## config.mk

```make
export PLATFORM = asap7
export DESIGN_NAME = lu_serial_sequencer
export DESIGN_NICKNAME = d
export VERILOG_FILES = /design/src/rtl/lu_serial_sequencer_pkg.sv /design/src/rtl/lu_serial_sequencer_shift_reg.sv /design/src/rtl/lu_serial_sequencer.sv
export SDC_FILE = /design/constraint.sdc
export NUM_CORES = 1
export LEC_CHECK = 0
export BUFFER_PORTS_ARGS = -buffer_cell BUFx4_ASAP7_75t_R
export CORE_ASPECT_RATIO = 0.8
export CORE_MARGIN = 1.5
export CORE_UTILIZATION = 55
export CORNER = TC
export DETAILED_ROUTE_END_ITERATION = 6
export PLACE_DENSITY_LB_ADDON = 0.12
export SYNTH_ARGS = -nofsm -noshare
export SYNTH_HDL_FRONTEND = slang
export SYNTH_SLANG_ARGS = --single-unit
```

## constraint.sdc

```tcl
# times in ps, capacitances in fF
create_clock -name clk -period 190 [get_ports clk]
set_input_delay 28.5 -clock clk [delete_from_list [all_inputs] [get_ports clk]]
set_output_delay 28.5 -clock clk [all_outputs]
set_load 5 [all_outputs]
```

## src/rtl/lu_serial_sequencer_pkg.sv

```systemverilog
// ---------------------------------------------------------------------------
// lu_serial_sequencer_pkg
// Shared definitions for the bit-serial OR/NOR logic-unit sequencer:
//   - lu_state_e : sequencer FSM state encodings (IDLE / SHIFT / DONE)
//   - LU_OP_OR / LU_OP_NOR : op-select codes driven to the LU select input
// No ports (package).
// ---------------------------------------------------------------------------
package lu_serial_sequencer_pkg;

  typedef enum logic [1:0] {
    LU_IDLE  = 2'd0,
    LU_SHIFT = 2'd1,
    LU_DONE  = 2'd2
  } lu_state_e;

  localparam logic LU_OP_OR  = 1'b0;
  localparam logic LU_OP_NOR = 1'b1;

endpackage : lu_serial_sequencer_pkg

```

## src/rtl/lu_serial_sequencer_shift_reg.sv

```systemverilog
// ---------------------------------------------------------------------------
// lu_shift_reg
// WIDTH-bit right-shift register with parallel load and serial input.
// Bit 0 is the serial output (LSB leaves first); the serial input enters
// at the MSB. Load has priority over shift.
// Ports:
//   clk        in   rising-edge clock
//   rst_n      in   asynchronous active-low reset (clears the register)
//   i_load     in   parallel load strobe
//   i_load_val in   WIDTH-bit value loaded when i_load = 1
//   i_shift    in   right-shift strobe
//   i_ser_in   in   bit shifted into the MSB
//   o_q        out  WIDTH-bit register contents
// ---------------------------------------------------------------------------
module lu_shift_reg #(
  parameter int WIDTH = 8
) (
  input  logic             clk,
  input  logic             rst_n,
  input  logic             i_load,
  input  logic [WIDTH-1:0] i_load_val,
  input  logic             i_shift,
  input  logic             i_ser_in,
  output logic [WIDTH-1:0] o_q
);

  logic [WIDTH-1:0] r_q;

  // Register update: reset, parallel load, right shift, or hold.
  always_ff @(posedge clk or negedge rst_n) begin
    if (!rst_n) begin
      r_q <= {WIDTH{1'b0}};
    end else if (i_load) begin
      r_q <= i_load_val;
    end else if (i_shift) begin
      r_q <= {i_ser_in, r_q[WIDTH-1:1]};
    end else begin
      r_q <= r_q;
    end
  end

  assign o_q = r_q;

endmodule : lu_shift_reg

```

## src/rtl/lu_serial_sequencer.sv

```systemverilog
// ---------------------------------------------------------------------------
// lu_serial_sequencer
// Bit-serial driver/collector for an external 1-bit OR/NOR logic unit (LU).
// On an accepted start the operands and op select are latched; one bit pair
// per cycle (LSB first) is presented to the LU and the LU result bit is
// shifted back into the result register, so result[i] = LU(op_a[i], op_b[i]).
// Ports:
//   clk      in   rising-edge clock
//   rst_n    in   asynchronous active-low reset
//   start    in   request; sampled only in IDLE or DONE
//   op_a     in   WIDTH-bit operand A, captured on accepted start
//   op_b     in   WIDTH-bit operand B, captured on accepted start
//   op_sel   in   0 = OR, 1 = NOR; captured on accepted start
//   lu_a     out  A shift register bit 0 to LU input a
//   lu_b     out  B shift register bit 0 to LU input b
//   lu_sel   out  latched op select to LU, stable for the whole operation
//   lu_s     in   LU result bit (combinational from lu_a/lu_b/lu_sel)
//   busy     out  high while shifting
//   done     out  one-cycle completion pulse
//   result   out  WIDTH-bit result; valid from done until next accepted start
// ---------------------------------------------------------------------------
module lu_serial_sequencer
  import lu_serial_sequencer_pkg::*;
#(
  parameter int WIDTH = 8
) (
  input  logic             clk,
  input  logic             rst_n,
  input  logic             start,
  input  logic [WIDTH-1:0] op_a,
  input  logic [WIDTH-1:0] op_b,
  input  logic             op_sel,
  output logic             lu_a,
  output logic             lu_b,
  output logic             lu_sel,
  input  logic             lu_s,
  output logic             busy,
  output logic             done,
  output logic [WIDTH-1:0] result
);

  localparam int CW = (WIDTH > 1) ? $clog2(WIDTH) : 1;
  localparam logic [CW-1:0] CNT_LAST = CW'(WIDTH - 1);
  localparam logic [CW-1:0] CNT_ONE  = CW'(1);

  lu_state_e        r_state;
  logic [CW-1:0]    r_cnt;
  logic             r_sel;
  logic             r_busy;
  logic             r_done;

  logic             w_accept;
  logic             w_shift;
  logic [WIDTH-1:0] w_a_q;
  logic [WIDTH-1:0] w_b_q;
  logic [WIDTH-1:0] w_res_q;
  logic             w_unused;

  // Start is only honoured between operations; while shifting it is ignored.
  assign w_accept = ((r_state == LU_IDLE) || (r_state == LU_DONE)) && start;
  assign w_shift  = (r_state == LU_SHIFT);

  // FSM, bit counter, latched op select and registered status outputs.
  always_ff @(posedge clk or negedge rst_n) begin
    if (!rst_n) begin
      r_state <= LU_IDLE;
      r_cnt   <= {CW{1'b0}};
      r_sel   <= LU_OP_OR;
      r_busy  <= 1'b0;
      r_done  <= 1'b0;
    end else begin
      case (r_state)
        LU_IDLE, LU_DONE: begin
          if (start) begin
            r_state <= LU_SHIFT;
            r_cnt   <= {CW{1'b0}};
            r_sel   <= op_sel;
            r_busy  <= 1'b1;
            r_done  <= 1'b0;
          end else begin
            r_state <= LU_IDLE;
            r_cnt   <= r_cnt;
            r_sel   <= r_sel;
            r_busy  <= 1'b0;
            r_done  <= 1'b0;
          end
        end
        LU_SHIFT: begin
          // The last bit is consumed on the edge where cnt = WIDTH-1; the
          // counter holds there instead of wrapping.
          if (r_cnt == CNT_LAST) begin
            r_state <= LU_DONE;
            r_cnt   <= r_cnt;
            r_busy  <= 1'b0;
            r_done  <= 1'b1;
          end else begin
            r_state <= LU_SHIFT;
            r_cnt   <= r_cnt + CNT_ONE;
            r_busy  <= 1'b1;
            r_done  <= 1'b0;
          end
          r_sel <= r_sel;
        end
        default: begin
          r_state <= LU_IDLE;
          r_cnt   <= {CW{1'b0}};
          r_sel   <= LU_OP_OR;
          r_busy  <= 1'b0;
          r_done  <= 1'b0;
        end
      endcase
    end
  end

  // Operand A: loaded on start, shifted right with zero fill while shifting.
  lu_shift_reg #(.WIDTH(WIDTH)) u_sr_a (
    .clk        (clk),
    .rst_n      (rst_n),
    .i_load     (w_accept),
    .i_load_val (op_a),
    .i_shift    (w_shift),
    .i_ser_in   (1'b0),
    .o_q        (w_a_q)
  );

  // Operand B: same behaviour as A.
  lu_shift_reg #(.WIDTH(WIDTH)) u_sr_b (
    .clk        (clk),
    .rst_n      (rst_n),
    .i_load     (w_accept),
    .i_load_val (op_b),
    .i_shift    (w_shift),
    .i_ser_in   (1'b0),
    .o_q        (w_b_q)
  );

  // Result: cleared on start, LU bit enters at the MSB so that after WIDTH
  // shifts the first (LSB) result bit has arrived at bit 0.
  lu_shift_reg #(.WIDTH(WIDTH)) u_sr_res (
    .clk        (clk),
    .rst_n      (rst_n),
    .i_load     (w_accept),
    .i_load_val ({WIDTH{1'b0}}),
    .i_shift    (w_shift),
    .i_ser_in   (lu_s),
    .o_q        (w_res_q)
  );

  // Only bit 0 of each operand register feeds the LU.
  assign w_unused = ^{w_a_q[WIDTH-1:1], w_b_q[WIDTH-1:1]};

  assign lu_a   = w_a_q[0];
  assign lu_b   = w_b_q[0];
  assign lu_sel = r_sel;
  assign busy   = r_busy;
  assign done   = r_done;
  assign result = w_res_q;

endmodule : lu_serial_sequencer

```

# After elaboration in Yosys (flattened, before gate mapping)
# Index checks and enable logic that the tools add are counted.
# totals
ff_bits	32
out_inout_bits	13
word_cells	41
# classes
n_addsub	1
n_eq_ne	5
mux	19
bitwise	1
reduce_logical	7
# op_table
operator	n
8-bit two-way mux	6
1-bit two-way mux	6
3-bit two-way mux	2
3-bit one-hot mux with 2 select lines	1
2-bit inequality test (second input constant)	2
1-bit one-hot mux with 2 select lines	2
2-bit one-hot mux with 2 select lines	1
2-bit AND reduction	2
3-bit by 1-bit adder with 3-bit output (second input constant)	1
3-bit == test (second input constant)	1
2-bit by 1-bit == test with 1-bit output (second input constant)	1
2-bit == test (second input constant)	1
2-bit logical NOT	1
2-bit two-way mux	1
2-bit nonzero test	1
2-bit OR reduction	1
1-bit logical AND	1
1-bit logical OR	1
1-bit inverter	1

# Depth between registers and ports, before layout
# Gate-level depths: netlist of run 1.
# logic_depth
ltp_word	4
ltp_mapped	5
ltp_nobuf	4

# Modules after synthesis
# A second synthesis of run 1 with hierarchy kept.
# unflattened
cells_unflattened	169
hier_area_um2	23.518
# modules_own_cells
module	n_inst	cells_each	area_each_um2
lu_shift_reg	3	46	6.401
lu_serial_sequencer	1	31	4.316

# Worst setup path before layout of run 1
# Ideal clock, no wire load.
# synth_timing
kind	register -> register
startpoint	reg r_state[0]
endpoint	reg u_sr_a.r_q[6], in the netlist u_sr_a.o_q[6]
arrival_time_ps	166.3
required_ps	165.7
setup_slack_ps	-0.6
path_stages_with_launch	6
cell_sequence	DFFASRHQNx1 BUFx12f INVx8 BUFx4f AO32x1 AOI21x1
# synth_via
elab_chain_len	4
word_cells_on_any_way	7
classes_between	eq/ne (2); mux (1); reduce/logical (4)
# synth_rtl
item	line	rtl
from (decl)	lu_serial_sequencer.sv:46	lu_state_e r_state;
from (signal assigned)	lu_serial_sequencer.sv:66	r_state <= LU_IDLE;
from (signal assigned)	lu_serial_sequencer.sv:75	r_state <= LU_SHIFT;
from (signal assigned)	lu_serial_sequencer.sv:81	r_state <= LU_IDLE;
2-bit == test or 2-bit logical NOT (tied branches)	lu_serial_sequencer.sv:60	assign w_accept = ((r_state == LU_IDLE) || (r_state == LU_DONE)) && start;
1-bit logical OR	lu_serial_sequencer.sv:60	
1-bit logical AND	lu_serial_sequencer.sv:60	
8-bit two-way mux or 2-bit nonzero test (tied branches)	--	
to (signal assigned)	lu_serial_sequencer_shift_reg.sv:32	r_q <= {WIDTH{1'b0}};
to (signal assigned)	lu_serial_sequencer_shift_reg.sv:34	r_q <= i_load_val;
to (signal assigned)	lu_serial_sequencer_shift_reg.sv:36	r_q <= {i_ser_in, r_q[WIDTH-1:1]};
to (decl)	lu_serial_sequencer_shift_reg.sv:27	logic [WIDTH-1:0] r_q;
# Parallel ways exist; a longest one is shown, timed or not.
# A chain may end at the register's enable or synchronous reset.

==> metrics.md, run 1 <==
| Metric | Value |
|---|---|
| Vias | 2178 |
| Hpwl dp | 356.1 µm |
| Slew headroom | 76.65% |
| Place WS | -2.160 ps |
| Row count | 22 |
| Worst path cell trace | BUFx10, BUFx4, NAND2x1, OA211x2, AO21x2 |
| Slew of the pin with the lowest slew margin | 74.71 ps |
| Die ar. | 97.20 µm² |
| CP required | 226 ps |
| Worst vdd ir | 12.18 mV |
| Failing checks | setup timing |
| DRT Pass-1 Iters | 4 |
| Post-synth cell types | 24 |
| Starting density of the core | 56.99% |
| Synth Flop Type | DFFASRHQNx1 |
| Post-layout util | 83.62% |
| Most common cell in the netlist | DFFASRHQNx1 |
| Final setup violation count | 30 |
| Post-route ant nets | 0 |
| Max Freq | 4.782 GHz |
| Crit-path max FO | 7 |
| Grt ovf | 0 |
| Synth top area share | 44.12% |
| Seq/Total Area, Yosys | 44.12% |
| Worst setup SP type | flop |
| Final min period | 209.1 ps |
| Multi-input gate area | 11.87 µm² |
| Worst Skew | 4.745 ps |
| Hold/Removal Path Class | input pin to flop |
| Period utilization | 110.1% |
| N_diodes | 0 |
| CP arrival | 245 ps |
| Mean Syn Cell Area | 0.1357 µm² |
| Ys async rst share | 100.0% |
| Clock Tree Buf Depth | 2 |
| Clock sinks | 30 |
| Yosys warning count | 1 |
| Filler cells | 176 |
| Residual DRC | 0 |
| Layout Nets | 316 |
| Fin. max-slew vios | 0 |
| H-tree levels | 2 |
| I/O Pins | 34 |
| Slowest stage cell, crit path | DFFASRHQNx1 |
| Max Cap Viol | 0 |
| Top delay family on crit path | flip-flops |
| Root buf cell | BUFx2 |
| RSZ-0062 raised after global routing | yes |
| Final worst slack | -19.12 ps |
| Global Route Usage Sum | 7.081% |
| Flops & latches, synth | 30 |
| Clock latency on the worst-skew pair | 51 ps |
| Outcome | finished, violations left |
| Die Span Y | 9.123 µm |
| First-iteration detailed-routing DRC count | 76 |
| FF/Latch Area | 11.37 µm² |
| Via-to-Cell Ratio | 6.406 |
| CP max stage delay | 70 ps |
| # port buffers | 33 |
| Area delta synth->final | 46.72% |
| Worst Setup End Kind | flop |
| Die Wd | 10.65 µm |
| Kind of critical path | flop to flop |
| CTS tree | built |
| Vias in the first global route | 1865 |
| Top cells by area, synth | DFFASRHQNx1, AO21x1, NAND2x1, AND2x2, OA211x2 |
| Crit path buffers/inverters | 2 |
| Num CTS Buffers | 5 |
| Core area | 45.23 µm² |
| Leakage power figure | 0.03400 µW |
| Power per Cell Area | 35750 nW/µm² |
| Drt wl/cell | 1.829 µm |
| Fraction of layout cells with a size suffix above 1 | 52.03% |
| Post-synthesis cell count | 190 |
| Cell taking the most area after synthesis | DFFASRHQNx1 |
| Commonest cells in the netlist | DFFASRHQNx1, INVx1, AO21x1 |
| Global-route wire length before repair | 896 µm |
| Final Hold Viols | 0 |
| Largest net degree at the start of global routing | 30 |
| Synth Cell Area | 25.78 µm² |
| Worst-path clk slew | 28 ps |
| Final Wtd Congestion | 0.5458 |
| Drt total wl | 622 µm |
## layout make-up
cell class | count | share of cell area (%)
Timing Repair inverter | 1 | 0.3084
Clock buffer | 8 | 2.159
Multi-Input combinational cell | 116 | 31.38
Tie cell | 30 | 3.470
Sequential cell | 30 | 30.07
Inverter | 30 | 4.125
Tap cell | 44 | 3.392
Timing Repair Buffer | 81 | 25.10
## report_power, final
group          leakage (µW)  switching (µW)  total (µW)  internal [µW]
Sequential          0.00497            64.9         358            293
Clock              0.000955            65.4         137           71.3
Combinational        0.0281             369         857            489
Total                0.0340             499        1350            853
## state kept, by name (all words and copies together) (netlist names)
signal and cells:
r_state 1, u_sr_a.o_q 8, u_sr_res.o_q 8, done 1, u_sr_b.o_q 8, r_cnt 3, lu_sel 1
## worst paths after layout
| path | slack [ps] | end | startpoint | cells past startpoint |
|---|---|---|---|---|
| hold reg to reg | 57 | u_sr_a.o_q[5] | u_sr_a.o_q[5] | 1 |
| min in group asynchronous | 15 | u_sr_b.o_q[0] | rst_n | 3 |
| max in group asynchronous | 117 | u_sr_b.o_q[3] | rst_n | 4 |
| setup / recovery | -19 | u_sr_b.o_q[0] | done | 5 |
| hold / removal | 9 | u_sr_b.o_q[7] | op_b[7] | 2 |
| setup reg to reg | -19 | u_sr_b.o_q[0] | done | 5 |
## through the flow
step	hold slack [ps]	cells	instance area, µm²	TNS (ps)	total power (µW)
2_1_floorplan	7.337	219	27.02	0	857.1
3_3_place_gp	45.81	292	30.95	0	940.6
3_5_place_dp	45.93	292	30.95	-5.485	946.9
4_1_cts	7.414	327	35.47	-114.9	1229
5_1_grt	5.267	340	37.82	-480.3	1391
6_report	8.896	340	37.82	-274.8	1352
## cells by family (layout without fill, tap and decap cells)
family	after synthesis	in the layout	synth area share, %
AO/OA/AOI/OAI	66	66	26.36
buffers and inverters	43	120	12.16
AND/OR/NAND/NOR	50	50	17.19
flip-flops	30	30	44.12
other	1	30	0.1697
## layer usage
metal / global-route usage, % / wire length (µm)
M7: 0 / 0
M2: 16.39 / 205
M4: 2.473 / 68
M3: 13.48 / 323
M6: 0 / 0
M5: 2.345 / 24
## repair_timing
action                                 CTS  global route
setup buffers                           22            10
gates cloned                             2             3
hold buffers                             3             0
endpoints found under the hold margin   30             0
pin swaps                                4            14
setup endpoints to repair               14            38
gates resized for setup                 39            29
## placed cells by master (no fill, tap or decap), types with 2 or more instances in the layout
master	count
AO32x1	6
OR3x1	2
TIEHIx1	30
AND2x2	13
INVx2	6
BUFx10	2
BUFx12f	6
AOI21x1	3
AND2x4	3
BUFx2	10
NOR2x1	2
DFFASRHQNx1	30
BUFx6f	16
AO21x2	11
BUFx4	23
INVx1	22
OA21x2	7
NAND2x2	9
NAND2x1	13
OA211x2	12
BUFx3	30
AO21x1	24
AND3x1	8
No activity file was read; power rests on OpenSTA's default activity.
==> run 2: changes to the inputs <==
- PLACE_DENSITY: default -> 0.79
- PLACE_DENSITY_LB_ADDON: 0.12 -> default
==> metrics.md, run 2 (synthesis results as in run 1) <==
| Metric | Value |
|---|---|
| Failing checks | hold timing, setup timing (was setup timing) |
| Row count | 22 (unchanged) |
| Vias in the first global route | 1870 (was 1865) |
| Clock latency on the worst-skew pair | 50 ps (was 51 ps) |
| Slew of the pin with the lowest slew margin | 87.24 ps (was 74.71 ps) |
| Leakage power figure | 0.03079 µW (was 0.03400 µW) |
| Seq pwr share | 28.4% (was 26.5%) |
| Clock Tree Buf Depth | 2 (unchanged) |
| Slew headroom | 72.74% (was 76.65%) |
| Fin. max-slew vios | 0 (unchanged) |
| Outcome | finished, violations left (unchanged) |
| Starting density of the core | 56.99% (unchanged) |
| Max Freq | 4.950 GHz (was 4.782 GHz) |
| WL M2 | 198 µm (was 205 µm) |
| Largest net degree at the start of global routing | 31 (was 30) |
| CP required | 221 ps (was 226 ps) |
| WL M4 | 59 µm (was 68 µm) |
| Kind of critical path | flop to flop (unchanged) |
| Post-layout util | 79.82% (was 83.62%) |
| Clock sinks | 30 (unchanged) |
| Core area | 45.23 µm² (unchanged) |
| Post-Place Cells | 291 (was 292) |
| Layout Nets | 310 (was 316) |
| Worst-path clk slew | 28 ps (about the same) |
| Final std cells w/o fill | 333 (was 340) |
| Area delta synth->final | 40.05% (was 46.72%) |
| Total negative setup slack | -170.1 ps (was -274.8 ps) |
| Clk pwr share | 7.7% (was 10.1%) |
| DRT Pass-1 Iters | 4 (unchanged) |
| I/O Pins | 34 (unchanged) |
| Worst setup SP type | flop (unchanged) |
| Die ar. | 97.20 µm² (unchanged) |
| Max layer used | M5 (unchanged) |
| Hpwl dp | 342.8 µm (was 356.1 µm) |
| Drt wl/cell | 1.652 µm (was 1.829 µm) |
| First-iteration detailed-routing DRC count | 33 (was 76) |
| Period utilization | 106.3% (was 110.1%) |
| Worst vdd ir | 10.90 mV (was 12.18 mV) |
| Root buf cell | BUFx2 (unchanged) |
| Most frequent cells in the layout | DFFASRHQNx1, TIEHIx1, BUFx3 (unchanged) |
| Global Route Usage Sum | 6.647% (was 7.081%) |
| Final Wtd Congestion | 0.5022 (was 0.5458) |
| Total Power | 1249 µW (was 1352 µW) |
| WHS | -3.696 ps (was 8.896 ps) |
| Residual DRC | 0 (unchanged) |
| Crit-path max FO | 5 (was 7) |
| RSZ-0062 raised after global routing | yes (unchanged) |
| Max Cap Viol | 0 (unchanged) |
| Grt ovf | 0 (unchanged) |
| Final setup violation count | 29 (was 30) |
| # port buffers | 33 (unchanged) |
| Hold/Removal Path Class | input pin to asynchronous set/reset pin (was input pin to flop) |
| Vias | 2097 (was 2178) |
| Register-to-register setup slack | -12 ps (was -19 ps) |
| Num CTS Buffers | 5 (unchanged) |
| M3 wire len | 273 µm (was 323 µm) |
| Switching pwr | 469.5 µW (was 498.8 µW) |
| Power per Cell Area | 34610 nW/µm² (was 35750 nW/µm²) |
| Place WS | 0.4496 ps (was -2.160 ps) |
| H-tree levels | 2 (unchanged) |
| CP arrival | 233 ps (was 245 ps) |
| P_int | 779.9 µW (was 853.4 µW) |
| Final worst slack | -12.02 ps (was -19.12 ps) |
| Comb power frac | 63.9% (was 63.4%) |
| Die Span Y | 9.123 µm (unchanged) |
| Final Hold Viols | 3 (was 0) |
| Final min period | 202.0 ps (was 209.1 ps) |
| CTS tree | built (unchanged) |
| Worst Skew | 4.678 ps (was 4.745 ps) |
| Post-route ant nets | 0 (unchanged) |
| Global-route wire length before repair | 852 µm (was 896 µm) |
| Fraction of layout cells with a size suffix above 1 | 49.48% (was 52.03%) |
| Drt total wl | 550 µm (was 622 µm) |
| Sw Share | 37.58% (was 36.89%) |
| Die Wd | 10.65 µm (unchanged) |
| Worst Setup End Kind | flop (unchanged) |
| N_diodes | 0 (unchanged) |
| Via-to-Cell Ratio | 6.297 (was 6.406) |
==> run 2: changes by cell type in the layout (fill, tap and decap cells not counted), moves of 2 or more <==
cell     change
BUFx12f      -2
BUFx10       -2
NAND2x2      -5
BUFx2        -2
BUFx4f       +5
NAND2x1      +5
BUFx6f       -4
==> run 2: cell type report <==
cell class / instances / area, µm²
multi-input cells: 116 / 11.52
repair inverters: 1 / 0.1021
inverters: 30 / 1.560
fillers: 220 / 9.127
well taps: 44 / 1.283
clock buffers: 7 / 0.5103
flip-flops and latches: 30 / 11.37
repair buffers: 75 / 8.442
tie cells: 30 / 1.312
==> run 2: routing by layer <==
metal / vias to the layer above / GRT usage [%]
M3: 143 / 12.51
M5: 0 / 2.345
M1: 796 / -
M6: 0 / 0
M7: - / 0
M4: 25 / 2.389
M2: 1133 / 15.38
==> run 2: worst max-delay path: stages, from the launching register on <==
cell and delay [ps]:
DFFASRHQNx1 67, BUFx6f 28, BUFx12f 20, AND2x4 21, AO32x1 33, AOI21x1 14
==> run 2: power groups by stage <==
| stage | Clock (µW) | Combinational (µW) | Sequential (µW) |
|---|---|---|---|
| 3_3_place_gp | 0 | 582 | 359 |
| 5_1_grt | 101 | 826 | 359 |
| 6_report | 95.6 | 799 | 355 |
| 4_1_cts | 94.8 | 703 | 351 |
| 2_1_floorplan | 0 | 506 | 351 |
| 3_5_place_dp | 0 | 586 | 360 |
==> run 2: repair_timing <==
| item | 4_1_cts | 5_1_grt |
|---|---|---|
| cloned | 2 | 1 |
| setup buffers | 17 | 15 |
| resized for setup | 28 | 20 |
| setup endpoints to repair | 11 | 41 |
| pin swaps | 1 | 6 |
| endpoints found under the hold margin | 30 | 0 |
| hold buffers | 1 | 0 |
==> run 2: path summary, 6_finish.rpt <==
check	startpoint	endpoint	cells past startpoint
setup / recovery	r_state[0]	u_sr_a.o_q[4]	5
hold / removal	rst_n	u_sr_b.o_q[3]	2
setup reg to reg	r_state[0]	u_sr_a.o_q[4]	5
hold reg to reg	u_sr_a.o_q[6]	u_sr_a.o_q[6]	1
max in group asynchronous	rst_n	r_cnt[1]	2
min in group clk	op_b[7]	u_sr_b.o_q[7]	2
==> run 2: metrics by stage <==
stage | area (µm²) | hold slack (ps)
3_3_place_gp | 30.92 | 44.51
4_1_cts | 34.02 | 1.539
2_1_floorplan | 27.02 | 7.337
3_5_place_dp | 30.92 | 44.38
6_report | 36.10 | -3.696
5_1_grt | 36.10 | 0.7868
==> run 3: changes to the inputs <==
- CTS_BUF_LIST: default -> BUFx8_ASAP7_75t_R
==> metrics.md, run 3 (synthesis results as in run 1) <==
| Metric | Value |
|---|---|
| Final Hold Viols | 0 (was 3) |
| Via-to-Cell Ratio | 6.320 (was 6.297) |
| CP max stage delay | 63 ps (was 67 ps) |
| Worst path cell trace | BUFx6f, BUFx12f, AND2x4, AO32x1, AOI21x1 (unchanged) |
| Final min period | 198.1 ps (was 202.0 ps) |
| Row count | 22 (unchanged) |
| Hold/Removal Path Class | input pin to asynchronous set/reset pin (unchanged) |
| DRT Pass-1 Iters | 3 (was 4) |
| Vias in the first global route | 1849 (was 1870) |
| Area delta synth->final | 37.67% (was 40.05%) |
| Most frequent cells in the layout | DFFASRHQNx1, TIEHIx1, BUFx4 (was DFFASRHQNx1, TIEHIx1, BUFx3) |
| Layout Nets | 302 (was 310) |
| Reg2reg end | u_sr_a.o_q[4] (unchanged) |
| Outcome | finished, violations left (unchanged) |
| # port buffers | 33 (unchanged) |
| Fin. max-slew vios | 0 (unchanged) |
| N_diodes | 0 (unchanged) |
| Starting density of the core | 56.99% (unchanged) |
| I/O Pins | 34 (unchanged) |
| Power per Cell Area | 34980 nW/µm² (was 34610 nW/µm²) |
| Kind of critical path | flop to flop (unchanged) |
| CP arrival | 226 ps (was 233 ps) |
| Period utilization | 104.3% (was 106.3%) |
| Fraction of layout cells with a size suffix above 1 | 44.84% (was 49.48%) |
| Core area | 45.23 µm² (unchanged) |
| RSZ-0062 raised after global routing | yes (unchanged) |
| Fin area | 35.49 µm² (was 36.10 µm²) |
| Register-to-register setup slack | -8 ps (was -12 ps) |
| Slew of the pin with the lowest slew margin | 72.58 ps (was 87.24 ps) |
| Num CTS Buffers | 5 (unchanged) |
| Residual DRC | 0 (unchanged) |
| Grt ovf | 0 (unchanged) |
| Slowest stage cell, crit path | DFFASRHQNx1 (unchanged) |
| Worst setup SP type | flop (unchanged) |
| Largest net degree at the start of global routing | 31 (unchanged) |
| Leakage power figure | 0.03014 µW (was 0.03079 µW) |
| Crit-path max FO | 5 (unchanged) |
| Hpwl dp | 342.8 µm (unchanged) |
| Top delay family on crit path | flip-flops (unchanged) |
| CP required | 218 ps (was 221 ps) |
| Global-route wire length before repair | 851 µm (was 852 µm) |
| Slew headroom | 77.32% (was 72.74%) |
| Multi-input gate area | 11.46 µm² (was 11.52 µm²) |
| First-iteration detailed-routing DRC count | 85 (was 33) |
| Final Wtd Congestion | 0.5022 (unchanged) |
| FF/Latch Area | 11.37 µm² (unchanged) |
| Die Wd | 10.65 µm (unchanged) |
| Vias | 2054 (was 2097) |
| Drt total wl | 543 µm (was 550 µm) |
| Placed instance area | 30.92 µm² (unchanged) |
| Worst-path clk slew | 13 ps (was 28 ps) |
| Filler cells | 223 (was 220) |
| Post-route ant nets | 0 (unchanged) |
| R2R Path Start | r_state[0] (unchanged) |
| Root buf cell | BUFx8 (was BUFx2) |
| Worst vdd ir | 11.11 mV (was 10.90 mV) |
| Final setup violation count | 19 (was 29) |
| Die ar. | 97.20 µm² (unchanged) |
| H-tree levels | 2 (unchanged) |
| Die Span Y | 9.123 µm (unchanged) |
| Clock latency on the worst-skew pair | 47 ps (was 50 ps) |
| Cells on worst reg2reg path | 5 (unchanged) |
| Failing checks | setup timing (was hold timing, setup timing) |
| Place WS | 0.4496 ps (unchanged) |
| Worst Setup End Kind | flop (unchanged) |
| Max Cap Viol | 0 (unchanged) |
| Drt wl/cell | 1.671 µm (was 1.652 µm) |
| Clock Tree Buf Depth | 2 (unchanged) |
| Global Route Usage Sum | 6.807% (was 6.647%) |
| CTS tree | built (unchanged) |
| Final worst slack | -8.123 ps (was -12.02 ps) |
| Max Freq | 5.047 GHz (was 4.950 GHz) |
| Clock sinks | 30 (unchanged) |
| Crit path buffers/inverters | 2 (unchanged) |
| Worst Skew | 2.073 ps (was 4.678 ps) |
| Crit path depth | 5 (unchanged) |
-- run 3: cell types whose count changed in the layout (fill, tap and decap cells not counted), sizes merged --
| cell | before | now |
|---|---|---|
| INV | 31 | 33 |
| BUF | 82 | 72 |
-- run 3: worst register-to-register path, stage by stage, from the launching register on --
cell and delay (ps):
DFFASRHQNx1 63, BUFx6f 28, BUFx12f 21, AND2x4 21, AO32x1 33, AOI21x1 14
-- run 3: per-layer routing --
layer  share of wire (%)  GRT usage, %  routed length, µm  up-vias
M4                    14         3.143                 75       29
M7                     0             0                  0        -
M3                    48         12.29                258      165
M2                    35         15.39                188     1080
M5                   3.7         2.806                 20        0
M1                     -             -                  -      780
M6                     0             0                  0        0
-- run 3: how the worst max path moves through the flow --
stage,endpoint,from
after floorplan,u_sr_a.o_q[6],r_state[0]
after global placement,u_sr_res.o_q[4],done
after detailed placement,u_sr_a.o_q[4],r_state[0]
after CTS,u_sr_a.o_q[4],r_state[0]
after global routing,u_sr_a.o_q[4],r_state[0]
final,u_sr_a.o_q[4],r_state[0]
-- run 3: report_power, final --
part           switching (µW)  internal (µW)
Combinational             331            402
Sequential               58.3            296
Clock                    63.0           91.1
-- run 3: cell type report --
class	count	area share (%)
multi-input combinational	116	32.29
sequential	30	32.05
timing repair buffer	67	21.16
inverter	30	4.191
tie	30	3.698
tap	44	3.615
clock buffer	5	2.465
timing repair inverter	1	0.2876
clock inverter	2	0.2465
-- run 3: what timing repair did --
item / in CTS / in global routing
gates cloned: 2 / 3
pin swaps: 1 / 3
hold buffers: 1 / 0
setup endpoints to repair: 9 / 32
resized for setup: 21 / 10
hold endpoints to repair: 30 / 0
setup buffers: 14 / 7
-- run 3: per-stage QoR --
stage	std cells	hold slack (ps)	TNS, ps	power, µW	util, %
after global placement	291	44.51	0	941.5	68.38
after CTS	315	9.472	-48.68	1191	75.47
after detailed placement	291	44.38	0	946.0	68.38
after floorplan	219	7.337	0	857.1	-
final	325	7.968	-65.98	1241	78.47
after global routing	325	8.925	-167.2	1281	78.47
